==> config.mk <==
export PLATFORM = ihp-sg13g2
export DESIGN_NAME = ifu
export DESIGN_NICKNAME = d
export VERILOG_FILES = /design/src/rtl/ifu_pkg.sv /design/src/rtl/ifu.sv
export SDC_FILE = /design/constraint.sdc
export NUM_CORES = 1
export LEC_CHECK = 0
export ABC_AREA = 1
export BUFFER_PORTS_ARGS = -buffer_cell sg13g2_buf_2
export CORE_MARGIN = 30
export CORE_UTILIZATION = 55
export DETAILED_ROUTE_END_ITERATION = 16
export GPL_ROUTABILITY_DRIVEN = 1
export PLACE_DENSITY = 0.88
export SETUP_SLACK_MARGIN = 0.1
export SLEW_MARGIN = 20
export SYNTH_ARGS = -nofsm -noshare
export SYNTH_HDL_FRONTEND = slang
export SYNTH_SLANG_ARGS = --single-unit
==> constraint.sdc <==
create_clock -name i_clk -period 7.17 [get_ports i_clk]
set_input_delay 1.434 -clock i_clk [delete_from_list [all_inputs] [get_ports i_clk]]
set_output_delay 1.434 -clock i_clk [all_outputs]
set_load 0.05 [all_outputs]
==> src/rtl/ifu_pkg.sv <==
// Shared widths, reset PC and FSM encodings for the instruction fetch unit.
package ifu_pkg;

  localparam int unsigned CPU_WIDTH = 32;
  localparam int unsigned INS_WIDTH = 32;

  localparam logic [CPU_WIDTH-1:0] CPU_RESET_PC = 32'h8000_0000;

  // Two-bit state encoding shared with anything that inspects the fetch FSM.
  typedef enum logic [1:0] {
    IFU_S_IDLE = 2'd0,
    IFU_S_REQ  = 2'd1,
    IFU_S_WAIT = 2'd2,
    IFU_S_HOLD = 2'd3
  } ifu_state_e;

  // Instructions are word aligned; the low two address bits are forced to zero.
  function automatic logic [CPU_WIDTH-1:0] align_pc(input logic [CPU_WIDTH-1:0] pc);
    return pc & ~(CPU_WIDTH'(3));
  endfunction

endpackage

==> src/rtl/ifu.sv <==
// Instruction fetch unit: owns the PC, keeps at most one imem fetch in flight,
// buffers the returned word and hands {pc, inst} to decode over valid/ready.
// A redirect retargets the PC in any state; a fetch it makes stale is dropped.
module ifu
  import ifu_pkg::*;
#(
  parameter logic [CPU_WIDTH-1:0] RESET_PC = CPU_RESET_PC
) (
  input  logic                 i_clk,
  input  logic                 i_rst,
  input  logic                 i_redirect,
  input  logic [CPU_WIDTH-1:0] i_redirect_pc,
  output logic                 o_imem_req,
  output logic [CPU_WIDTH-1:0] o_imem_addr,
  input  logic                 i_imem_gnt,
  input  logic                 i_imem_rvalid,
  input  logic [INS_WIDTH-1:0] i_imem_rdata,
  output logic                 o_ifu_valid,
  output logic [CPU_WIDTH-1:0] o_ifu_pc,
  output logic [INS_WIDTH-1:0] o_ifu_inst,
  input  logic                 i_idu_ready
);

  localparam logic [CPU_WIDTH-1:0] RESET_PC_ALIGNED = align_pc(RESET_PC);

  ifu_state_e           state_q,  state_d;
  logic [CPU_WIDTH-1:0] pc_q,     pc_d;
  logic                 drop_q,   drop_d;
  logic [INS_WIDTH-1:0] inst_q,   inst_d;
  logic [CPU_WIDTH-1:0] ifu_pc_q, ifu_pc_d;

  // Next-state logic: FSM transitions, PC update, stale-fetch tracking, buffer load.
  always_comb begin
    // NOTE: every signal gets a default before the case so no path leaves it
    // unassigned; that is what keeps this block free of inferred latches.
    state_d  = state_q;
    pc_d     = pc_q;
    drop_d   = drop_q;
    inst_d   = inst_q;
    ifu_pc_d = ifu_pc_q;

    unique case (state_q)
      IFU_S_IDLE: begin
        state_d = IFU_S_REQ;
      end

      IFU_S_REQ: begin
        if (i_imem_gnt) begin
          state_d = IFU_S_WAIT;
          // The accepted request still targets the old PC, so its answer is stale.
          if (i_redirect) drop_d = 1'b1;
        end
      end

      IFU_S_WAIT: begin
        if (i_imem_rvalid) begin
          if (drop_q || i_redirect) begin
            // Stale response: throw it away and fetch again from the current PC.
            drop_d  = 1'b0;
            state_d = IFU_S_REQ;
          end else begin
            inst_d   = i_imem_rdata;
            ifu_pc_d = pc_q;
            state_d  = IFU_S_HOLD;
          end
        end else if (i_redirect) begin
          drop_d = 1'b1;
        end
      end

      IFU_S_HOLD: begin
        if (i_idu_ready) begin
          pc_d    = pc_q + CPU_WIDTH'(4);
          state_d = IFU_S_REQ;
        end else if (i_redirect) begin
          // Buffered instruction is on the wrong path; discard it unconsumed.
          state_d = IFU_S_REQ;
        end
      end

      default: begin
        state_d = IFU_S_IDLE;
      end
    endcase

    // Redirect wins over the sequential pc+4 update in every state.
    if (i_redirect) pc_d = align_pc(i_redirect_pc);
  end

  // State, PC, drop flag and instruction buffer, all asynchronously reset.
  always_ff @(posedge i_clk or posedge i_rst) begin
    if (i_rst) begin
      state_q  <= IFU_S_IDLE;
      pc_q     <= RESET_PC_ALIGNED;
      drop_q   <= 1'b0;
      inst_q   <= '0;
      ifu_pc_q <= RESET_PC_ALIGNED;
    end else begin
      // NOTE: non-blocking assignments so every register samples the values
      // from before this edge, independent of statement order.
      state_q  <= state_d;
      pc_q     <= pc_d;
      drop_q   <= drop_d;
      inst_q   <= inst_d;
      ifu_pc_q <= ifu_pc_d;
    end
  end

  // Outputs decode from registered state only, so ready/redirect never reach them combinationally.
  assign o_imem_req  = (state_q == IFU_S_REQ);
  assign o_imem_addr = pc_q;
  assign o_ifu_valid = (state_q == IFU_S_HOLD);
  assign o_ifu_pc    = ifu_pc_q;
  assign o_ifu_inst  = inst_q;

endmodule
==> impl_metrics.yaml, run 1 <==
worst_setup_path:
  path_class: "flip-flop to flip-flop"
  r2r-end: "o_imem_addr[30]"
  r2r_start: "o_imem_addr[3]"
  crit_arrival_ns: 3.38
  rrSetupSlack_ns: 4.00
  r2r_cells: 15
  worstPathMaxFanout: 5
  cp-startpoint: "o_imem_addr[3]"
  cp-end-kind: "flip-flop"
  start_kind: "flip-flop"
  critPathRequiredTime_ns: 7.38
pwr:
  ir_drop_mv: 4.20
  power_density_mw_per_mm2: 216
  p_leak_uw: 0.329
sta:
  drv_fanout: 1
  relSlewSlack_pct: 83.2
  hold_violations: 0
  worstMarginPinSlew_ns: 0.422
  setup_violations: 0
  min_period_ns: 3.17
  clock.fmax_mhz: 316
  maxSlewViolCount: 0
  fin_tns_setup_ns: 0
  min_period_over_period_pct: 44.2
  rsz0062_at_grt: "no"
  skew_ns: 0.00422
routing:
  first_iter_violations: 251
  vias_per_cell: 5.96
  routedWlPerCell_um: 31.8
  wl_um: 19800
  drc: 0
  ant_nets: 0
  drtPass1Iterations: 4
  vias: 3708
logic_synthesis:
  ys_seq_area_share_pct: 59.7
  syn-cell-area_mm2: 0.00780
  synthesis.instances: 422
  yosys_warnings: 1
  synth_seq_cells: 95
  ys_types: 23
  syn_avg_cell_area_um2: 18.5
cts:
  cts_root_buf: "buf_4"
  post-cts-setup-buffers: 0
  cts_buffers: 17
  cts_tree: "built"
  htreeDepth: 4
  clk_latency_ns: 0.34
  clkSinkCount: 95
  cts_hold_buf: 0
  clk_pin_slew_worst_paths_ns: 0.04
  cts_buffer_depth: 2
  ctsResizeCount: 0
die:
  core_area_mm2: 0.0139
  tapCellCount: 0
  die_w_um: 179
  die_area_mm2: 0.0321
  row_count: 31
  io_pins: 168
  start_util_pct: 56.2
  die_h_um: 179
run_status:
  status: "complete, but fails checks"
  violations: "fanout limit"
global_routing:
  antenna_found_initial: 0
  track_usage_pct: 8.20
  overflow: 0
  grt_pass1_vias: 3859
  grt_pass1_wl_um: 28600
  grt_max_degree: 17
final_layout:
  multi_input_area_mm2: 0.00268
  fill_cells: 610
  antennaDiodeCount: 0
  final-seq-area_mm2: 0.00465
  fin_util_pct: 70.5
  area_delta_synth_final_pct: 25.5
  drive_gt1_share_pct: 29.9
  nets: 693
job:
  drv_cap: 0
min_path:
  hp-class: "flip-flop to flip-flop"
  hold_end: "o_ifu_pc[24]"
  worstHoldStart: "o_ifu_pc[24]"
  whs_path_depth: 2
placement:
  io_buffers: 161
  gp_congestion: 0.596
  place_hpwl_um: 16100
==> power by group <==
group | total [µW] | switching, µW | internal (µW)
Clock | 298 | 129 | 169
Combinational | 742 | 529 | 214
Sequential | 1070 | 80.2 | 990
Total | 2110 | 738 | 1370
==> worst max-delay path, cell delays in order (launching register included) <==
cell	delay, ns
dfrbpq_1	0.22
nand2_2	0.09
nor3_2	0.10
nand4_1	0.27
nor3_2	0.19
nand4_1	0.24
nor3_2	0.19
nand4_1	0.28
nor3_2	0.23
nand4_1	0.31
nor3_2	0.21
nand3_1	0.26
nor3_2	0.18
xnor2_1	0.13
nor2_1	0.05
o21ai_1	0.09
==> worst max path at each step <==
stage / slack [ns] / end
2_1_floorplan: 3.89 / drop_q
3_3_place_gp: 4.16 / o_ifu_inst[23]
3_5_place_dp: 4.05 / o_imem_addr[30]
4_1_cts: 4.02 / o_imem_addr[30]
5_1_grt: 3.68 / o_imem_addr[31]
6_report: 4.00 / o_imem_addr[30]
==> routing by layer <==
metal   global-route usage, %  wire length (µm)  share of wire [%]  up-vias
Metal2                   19.6              9780                 49     1735
Metal4                  0.211               483                2.4        0
Metal3                   13.6              9510                 48       78
Metal5                      0                 0                  0        -
Metal1                      -                 -                  -     1895
==> flip-flops by register name, indices dropped and copies added, names as in the netlist <==
register,cells
state_q,2
o_imem_addr,30
o_ifu_pc,30
drop_q,1
o_ifu_inst,32
==> layout by cell type (no fill, tap or decap) <==
| master | count |
|---|---|
| xnor2_1 | 11 |
| tielo | 4 |
| nor2b_1 | 2 |
| inv_1 | 46 |
| nand2_2 | 1 |
| nor3_2 | 6 |
| nand2_1 | 55 |
| nand3_1 | 5 |
| nor2_1 | 9 |
| a21oi_1 | 22 |
| buf_2 | 161 |
| o21ai_1 | 73 |
| dfrbpq_1 | 95 |
| mux2_1 | 34 |
| buf_1 | 44 |
| nand2b_1 | 4 |
| nand4_1 | 4 |
| a22oi_1 | 9 |
| buf_8 | 16 |
| inv_2 | 1 |
| buf_4 | 1 |
| a221oi_1 | 1 |
| nor3_1 | 4 |
| a21o_1 | 14 |
==> area by class of cell <==
| class | count | share of cell area (%) |
|---|---|---|
| Clock inverter | 1 | 0.0556 |
| Clock buffer | 17 | 4.00 |
| Inverter | 46 | 2.58 |
| Timing Repair Buffer | 205 | 18.2 |
| Tie cell | 4 | 0.296 |
| Sequential cell | 95 | 47.5 |
| Multi-Input combinational cell | 254 | 27.4 |
==> kinds of logic (layout without fill, tap and decap cells) <==
| group | count (synthesis) | count (layout) | synth area share, % |
|---|---|---|---|
| AO/OA/AOI/OAI | 119 | 119 | 14.8 |
| XOR/XNOR | 11 | 11 | 2.05 |
| buffers and inverters | 72 | 269 | 5.88 |
| flip-flops | 95 | 95 | 59.7 |
| multiplexers | 34 | 34 | 7.91 |
| other | 1 | 4 | 0.0930 |
| AND/OR/NAND/NOR | 90 | 90 | 9.65 |
==> metrics by stage <==
stage / total power [µW] / hold slack [ns] / area (µm²) / setup WS [ns] / std cells
2_1_floorplan: 1570 / 0.267 / 7820 / 3.89 / 425
3_3_place_gp: 1800 / 0.277 / 9400 / 4.16 / 604
3_5_place_dp: 1820 / 0.280 / 9400 / 4.05 / 604
4_1_cts: 2120 / 0.291 / 9790 / 4.02 / 622
5_1_grt: 2200 / 0.306 / 9790 / 3.68 / 622
6_report: 2110 / 0.288 / 9790 / 4.00 / 622
==> synthesized netlist by cell type <==
library cell / instances / area (µm²)
nand2_2: 1 / 10.9
nor2_1: 9 / 65.3
o21ai_1: 73 / 662
nor3_1: 4 / 36.3
buf_4: 2 / 29.0
inv_1: 45 / 245
nor3_2: 6 / 98.0
tielo: 1 / 7.26
inv_2: 1 / 7.26
a221oi_1: 1 / 14.5
xnor2_1: 11 / 160
buf_1: 22 / 160
a21oi_1: 22 / 200
nand2_1: 55 / 399
a22oi_1: 9 / 97.6
buf_2: 2 / 18.1
mux2_1: 34 / 617
nand4_1: 4 / 43.5
nor2b_1: 2 / 18.1
dfrbpq_1: 95 / 4650
a21o_1: 14 / 178
nand3_1: 5 / 45.4
nand2b_1: 4 / 36.3
Power figures use the tool's default switching activity.
==> inputs of run 2 (changes only) <==
Settings changed: ABC_AREA 1 to 0, CORE_UTILIZATION 55 to 46, PLACE_DENSITY 0.88 to 0.78.
Clock period 7.17 ns to 2.7 ns, I/O delays scaled along.
==> impl_metrics.yaml, run 2 <==
run_status:
  status: "complete, but fails checks"
  violations: "fanout limit"
worst_setup_path:
  rrSetupSlack_ns: 1.01
  path_class: "flip-flop to flip-flop"
  cp-end-kind: "flip-flop"
  crit_arrival_ns: 1.91
  crit_chain: "nor2b_1 -> nand2_1 -> nor3_1 -> buf_1 -> buf_2 -> buf_1 -> mux2_1"
  crit_top_cell: "buf_1"
  cp_slowest_cell: "buf_1"
  critPathRequiredTime_ns: 2.91
  worstPathMaxFanout: 8
  start_kind: "flip-flop"
  slowest_delay_ns: 0.25
sta:
  maxSlewViolCount: 0
  hold_violations: 0
  skew_ns: 0.00706
  min_period_over_period_pct: 62.7
  drv_fanout: 1
  setup_violations: 0
  clock.fmax_mhz: 591
  min_period_ns: 1.69
  fin_tns_setup_ns: 0
  rsz0062_at_grt: "no"
  relSlewSlack_pct: 79.8
  worstMarginPinSlew_ns: 0.508
logic_synthesis:
  synth_largest_area_cell: "dfrbpq_1"
  synth_most_common_cell: "dfrbpq_1"
  synthesis.instances: 402
  yosysTopAreaCellShare_pct: 57.5
  netlist_top_cells_area: "dfrbpq_1, mux2_1, nand3_1"
  synth_common_cells: "dfrbpq_1, mux2_1, nand2_1, nand3_1, o21ai_1"
  syn-cell-area_mm2: 0.00810
  ys_seq_area_share_pct: 57.5
  syn_avg_cell_area_um2: 20.1
  ys.flop_type: "dfrbpq_1"
  ys_types: 30
  synth_seq_cells: 95
  yosys_warnings: 1
cts:
  htreeDepth: 4
  post-cts-setup-buffers: 0
  ctsResizeCount: 0
  cts_root_buf: "buf_4"
  clk_pin_slew_worst_paths_ns: 0.04
  clk_latency_ns: 0.34
  cts_tree: "built"
  cts_hold_buf: 0
  clkSinkCount: 95
  cts_buffer_depth: 2
  cts_buffers: 17
global_routing:
  grt_max_degree: 17
  track_usage_pct: 6.93
  grt_pass1_wl_um: 28200
  antenna_found_initial: 0
  overflow: 0
  grt_pass1_vias: 3760
pwr:
  power_density_mw_per_mm2: 491
  switching_share_pct: 30.9
  p_sw_uw: 1530
  p_clk_share_pct: 16.0
  p_leak_uw: 0.533
  p_seq_share_pct: 53.7
  ir_drop_mv: 11.4
  p_int_uw: 3410
  power_frac_comb_pct: 30.3
final_layout:
  area_delta_synth_final_pct: 24.2
  largest_reg_flops: 32
  mostFrequentLayoutCell: "buf_2"
  layout_common_cells: "buf_2, dfrbpq_1, mux2_1, buf_1"
  drive_gt1_share_pct: 30.7
  antennaDiodeCount: 0
  fill_cells: 907
  nets: 671
  fin_area_mm2: 0.0101
routing:
  vias_per_cell: 6.05
  wl_um: 19300
  drc: 0
  vias: 3629
  drtPass1Iterations: 4
  routedWlPerCell_um: 32.2
  first_iter_violations: 189
  ant_nets: 0
placement:
  place_hpwl_um: 15900
  dpl_cell_area_mm2: 0.00966
  io_buffers: 161
  gp_congestion: 0.576
die:
  die_area_mm2: 0.0371
  tapCellCount: 0
  io_pins: 168
  row_count: 35
  start_util_pct: 46.4
  core_area_mm2: 0.0175
  die_w_um: 193
  die_h_um: 193
job:
  drv_cap: 0
min_path:
  hp-class: "flip-flop to flip-flop"
## run 2: cell types whose count changed after synthesis, moves of 10 or more
cell / delta
nor2b_1: +11
inv_1: -28
mux2_1: +30
o21ai_1: -47
or4_1: +10
a21oi_1: -19
nand2_1: -22
nand3_1: +28
## run 2: critical path, delay by kind of cell, from the launching register on
| family | cells | cell delay, ns |
|---|---|---|
| buffers and inverters | 3 | 0.69 |
| AND/OR/NAND/NOR | 3 | 0.44 |
| multiplexers | 1 | 0.22 |
| flip-flops | 1 | 0.21 |
## run 2: cells by family (layout without fill, tap and decap cells)
logic type                count (synthesis)  count (layout)  synth area share [%]
and+or+nand+nor                         145             145                  16.9
DFF                                      95              95                  57.5
muxes                                    64              64                  14.3
buffers and inverters                    44             239                  4.10
AOI/OAI and AO/OA                        43              43                  5.31
xor gates and xnor gates                 10              10                  1.79
other                                     1               4                0.0896
## run 2: cell type report
class,instances,area [µm²],share of cell area [%]
Inverter,17,92.5,0.920
Sequential cell,95,4650,46.3
Clock inverter,1,5.44,0.0541
Tie cell,4,29.0,0.289
Multi-Input combinational cell,262,3100,30.9
Clock buffer,17,392,3.90
Timing Repair Buffer,204,1780,17.7
## run 2: layer usage
layer | up-vias | wire length [µm] | global-route usage [%]
Metal1 | 1885 | - | -
Metal2 | 1677 | 9820 | 17.0
Metal3 | 67 | 9070 | 11.3
Metal4 | 0 | 451 | 0
Metal5 | - | 0 | 0
## run 2: stage by stage
step / hold slack [ns] / util (%) / setup slack [ns] / power [µW] / cells
after detailed placement: 0.309 / 55.3 / 0.708 / 4190 / 582
after CTS: 0.319 / 57.6 / 0.981 / 4980 / 600
after global placement: 0.307 / 55.3 / 0.747 / 4150 / 582
after floorplan: 0.299 / - / 0.314 / 3670 / 405
after global routing: 0.327 / 57.6 / 0.815 / 5120 / 600
final: 0.317 / 57.6 / 1.01 / 4940 / 600
## run 2: power by group through the flow
stage | Sequential, µW | Clock [µW] | Combinational [µW]
2_1_floorplan | 3300 | 0 | 376
3_3_place_gp | 2650 | 0 | 1500
3_5_place_dp | 2670 | 0 | 1510
4_1_cts | 2650 | 811 | 1520
5_1_grt | 2690 | 854 | 1580
6_report | 2650 | 789 | 1500
## run 2: final timing paths
check	start	to	cells past startpoint
setup / recovery	state_q[1]	o_ifu_pc[13]	7
hold / removal	o_ifu_pc[18]	o_ifu_pc[18]	1
setup reg to reg	state_q[1]	o_ifu_pc[13]	7
hold reg to reg	o_ifu_pc[18]	o_ifu_pc[18]	1
max in group asynchronous	i_rst	o_imem_addr[29]	5
min in group asynchronous	i_rst	o_ifu_pc[27]	2
==> inputs of run 3 (changes only) <==
Clock period 2.7 ns to 1.5 ns, I/O delays scaled along.
==> impl_metrics.yaml, run 3 (same netlist as run 2, synthesis figures left out) <==
job:
  drv_cap: 0
worst_setup_path:
  crit_chain: "nand4_1 -> buf_1 -> nor4_1 -> a21o_1 -> nand3_1"
  cp_slowest_cell: "nor4_1"
  start_kind: "flip-flop"
  crit_buf_inv: 1
  path_delay_family: "simple AND/OR/NAND/NOR gates"
  cp-startpoint: "o_imem_addr[2]"
  r2r_cells: 5
  endpoint: "o_imem_addr[14]"
  path_depth: 5
  slowest_delay_ns: 0.32
  crit_arrival_ns: 1.50
  worstPathMaxFanout: 6
  rrSetupSlack_ns: 0.21
  critPathRequiredTime_ns: 1.71
  r2r-end: "o_imem_addr[14]"
  r2r_start: "o_imem_addr[2]"
  cp-end-kind: "flip-flop"
  path_class: "flip-flop to flip-flop"
global_routing:
  track_usage_pct: 7.14
  overflow: 0
  grt_pass1_wl_um: 29200
  grt_pass1_vias: 3832
  grt_max_degree: 17
  antenna_found_initial: 0
sta:
  worstMarginPinSlew_ns: 0.354
  skew_ns: 0.00624
  setup_violations: 0
  min_period_ns: 1.29
  min_period_over_period_pct: 86.2
  drv_fanout: 1
  maxSlewViolCount: 0
  clock.fmax_mhz: 773
  fin_tns_setup_ns: 0
  rsz0062_at_grt: "no"
  hold_violations: 0
  relSlewSlack_pct: 85.9
cts:
  cts_tree: "built"
  clkSinkCount: 95
  clk_pin_slew_worst_paths_ns: 0.03
  htreeDepth: 4
  clk_latency_ns: 0.34
  cts_buffers: 17
  cts_root_buf: "buf_4"
  cts_buffer_depth: 2
  cts_hold_buf: 0
die:
  tapCellCount: 0
  start_util_pct: 46.4
  io_pins: 168
  row_count: 35
  die_area_mm2: 0.0371
  core_area_mm2: 0.0175
  die_w_um: 193
  die_h_um: 193
run_status:
  violations: "fanout limit"
  status: "complete, but fails checks"
placement:
  gp_congestion: 0.602
  io_buffers: 161
  dp_cells: 596
  place_hpwl_um: 16500
routing:
  wl_metal3_um: 9010
  vias: 3680
  first_iter_violations: 264
  routedWlPerCell_um: 32.6
  ant_nets: 0
  metal4_length_um: 418
  wirelength_metal2_um: 10600
  wl_um: 20000
  drtPass1Iterations: 5
  vias_per_cell: 5.98
  drc: 0
final_layout:
  largest_reg_flops: 32
  nets: 686
  drive_gt1_share_pct: 32.4
  layout_common_cells: "buf_2, dfrbpq_1, mux2_1, buf_1, nand3_1"
  antennaDiodeCount: 0
  fill_cells: 889
  mostFrequentLayoutCell: "buf_2"
  area_delta_synth_final_pct: 26.9
  layout.cells.non_filler: 615
pwr:
  ir_drop_mv: 6.08
  power_density_mw_per_mm2: 871
  p_leak_uw: 0.522
min_path:
  hp-class: "primary input to flip-flop"
[run 3: cell count changes in the layout (fill, tap and decap cells not counted)]
cell     change
buf_8        +2
nand2_2      +1
buf_4        +8
inv_2        +1
nand2_1      -1
inv_1        -1
buf_1        +4
buf_2        +1
nor2b_2      +1
nor3_2       +1
nor2b_1      -1
nor3_1       -1
[run 3: cell type report]
cell class              count  area, µm²  area share [%]
flip-flops and latches     95       4650            45.3
multi-input cells         262       3120            30.4
repair buffers            219       1980            19.3
clock buffers              17        392            3.81
inverters                  17       94.3           0.918
tie cells                   4       29.0           0.283
clock inverters             1       5.44          0.0530
[run 3: worst min-delay path by stage]
stage	slack, ns	to	cells after the start	start
2_1_floorplan	0.30	o_ifu_pc[31]	1	o_ifu_pc[31]
3_3_place_gp	0.31	o_ifu_pc[22]	1	o_ifu_pc[22]
5_1_grt	0.1	o_imem_addr[9]	3	i_redirect_pc[9]
3_5_place_dp	0.31	o_ifu_inst[13]	1	o_ifu_inst[13]
6_report	0.13	o_imem_addr[9]	3	i_redirect_pc[9]
4_1_cts	0.12	o_imem_addr[9]	3	i_redirect_pc[9]
[run 3: repair_timing]
| item | CTS | global route |
|---|---|---|
| gates resized for setup | 1 | 5 |
| setup buffers | 0 | 1 |
| endpoints found under the hold margin | 0 | 0 |
| pin swaps | 0 | 1 |
| endpoints found under the setup margin | 8 | 38 |
[run 3: power by group]
part / internal (µW) / total [µW] / switching, µW
logic: 894 / 2740 / 1850
clock network: 806 / 1430 / 622
registers: 4470 / 4780 / 311
total: 6170 / 8950 / 2780
[run 3: per-stage QoR]
stage	worst slack (ns)	util (%)	total power (µW)	hold WS, ns	cell area, µm²
floorplan	0.119	-	6600	0.299	8120
global placement	0.111	56.3	7490	0.307	9840
detailed placement	0.0916	56.3	7570	0.309	9840
CTS	0.108	58.6	9010	0.117	10200
global route	0.114	58.8	9290	0.0978	10300
finish	0.207	58.8	8950	0.129	10300
[run 3: metal layers]
metal   up-vias  GRT usage [%]  share of wire (%)
Metal1     1921              -                  -
Metal2     1683           17.9                 53
Metal3       76           11.4                 45
Metal4        0              0                2.1
Metal5        -              0                  0
[run 3: tightest hold or removal path: cells and delay by family]
kind / cells / cell delay (ns)
AOI/OAI and AO/OA: 1 / 0.04
buffers and inverters: 1 / 0.06
and+or+nand+nor: 1 / 0.04
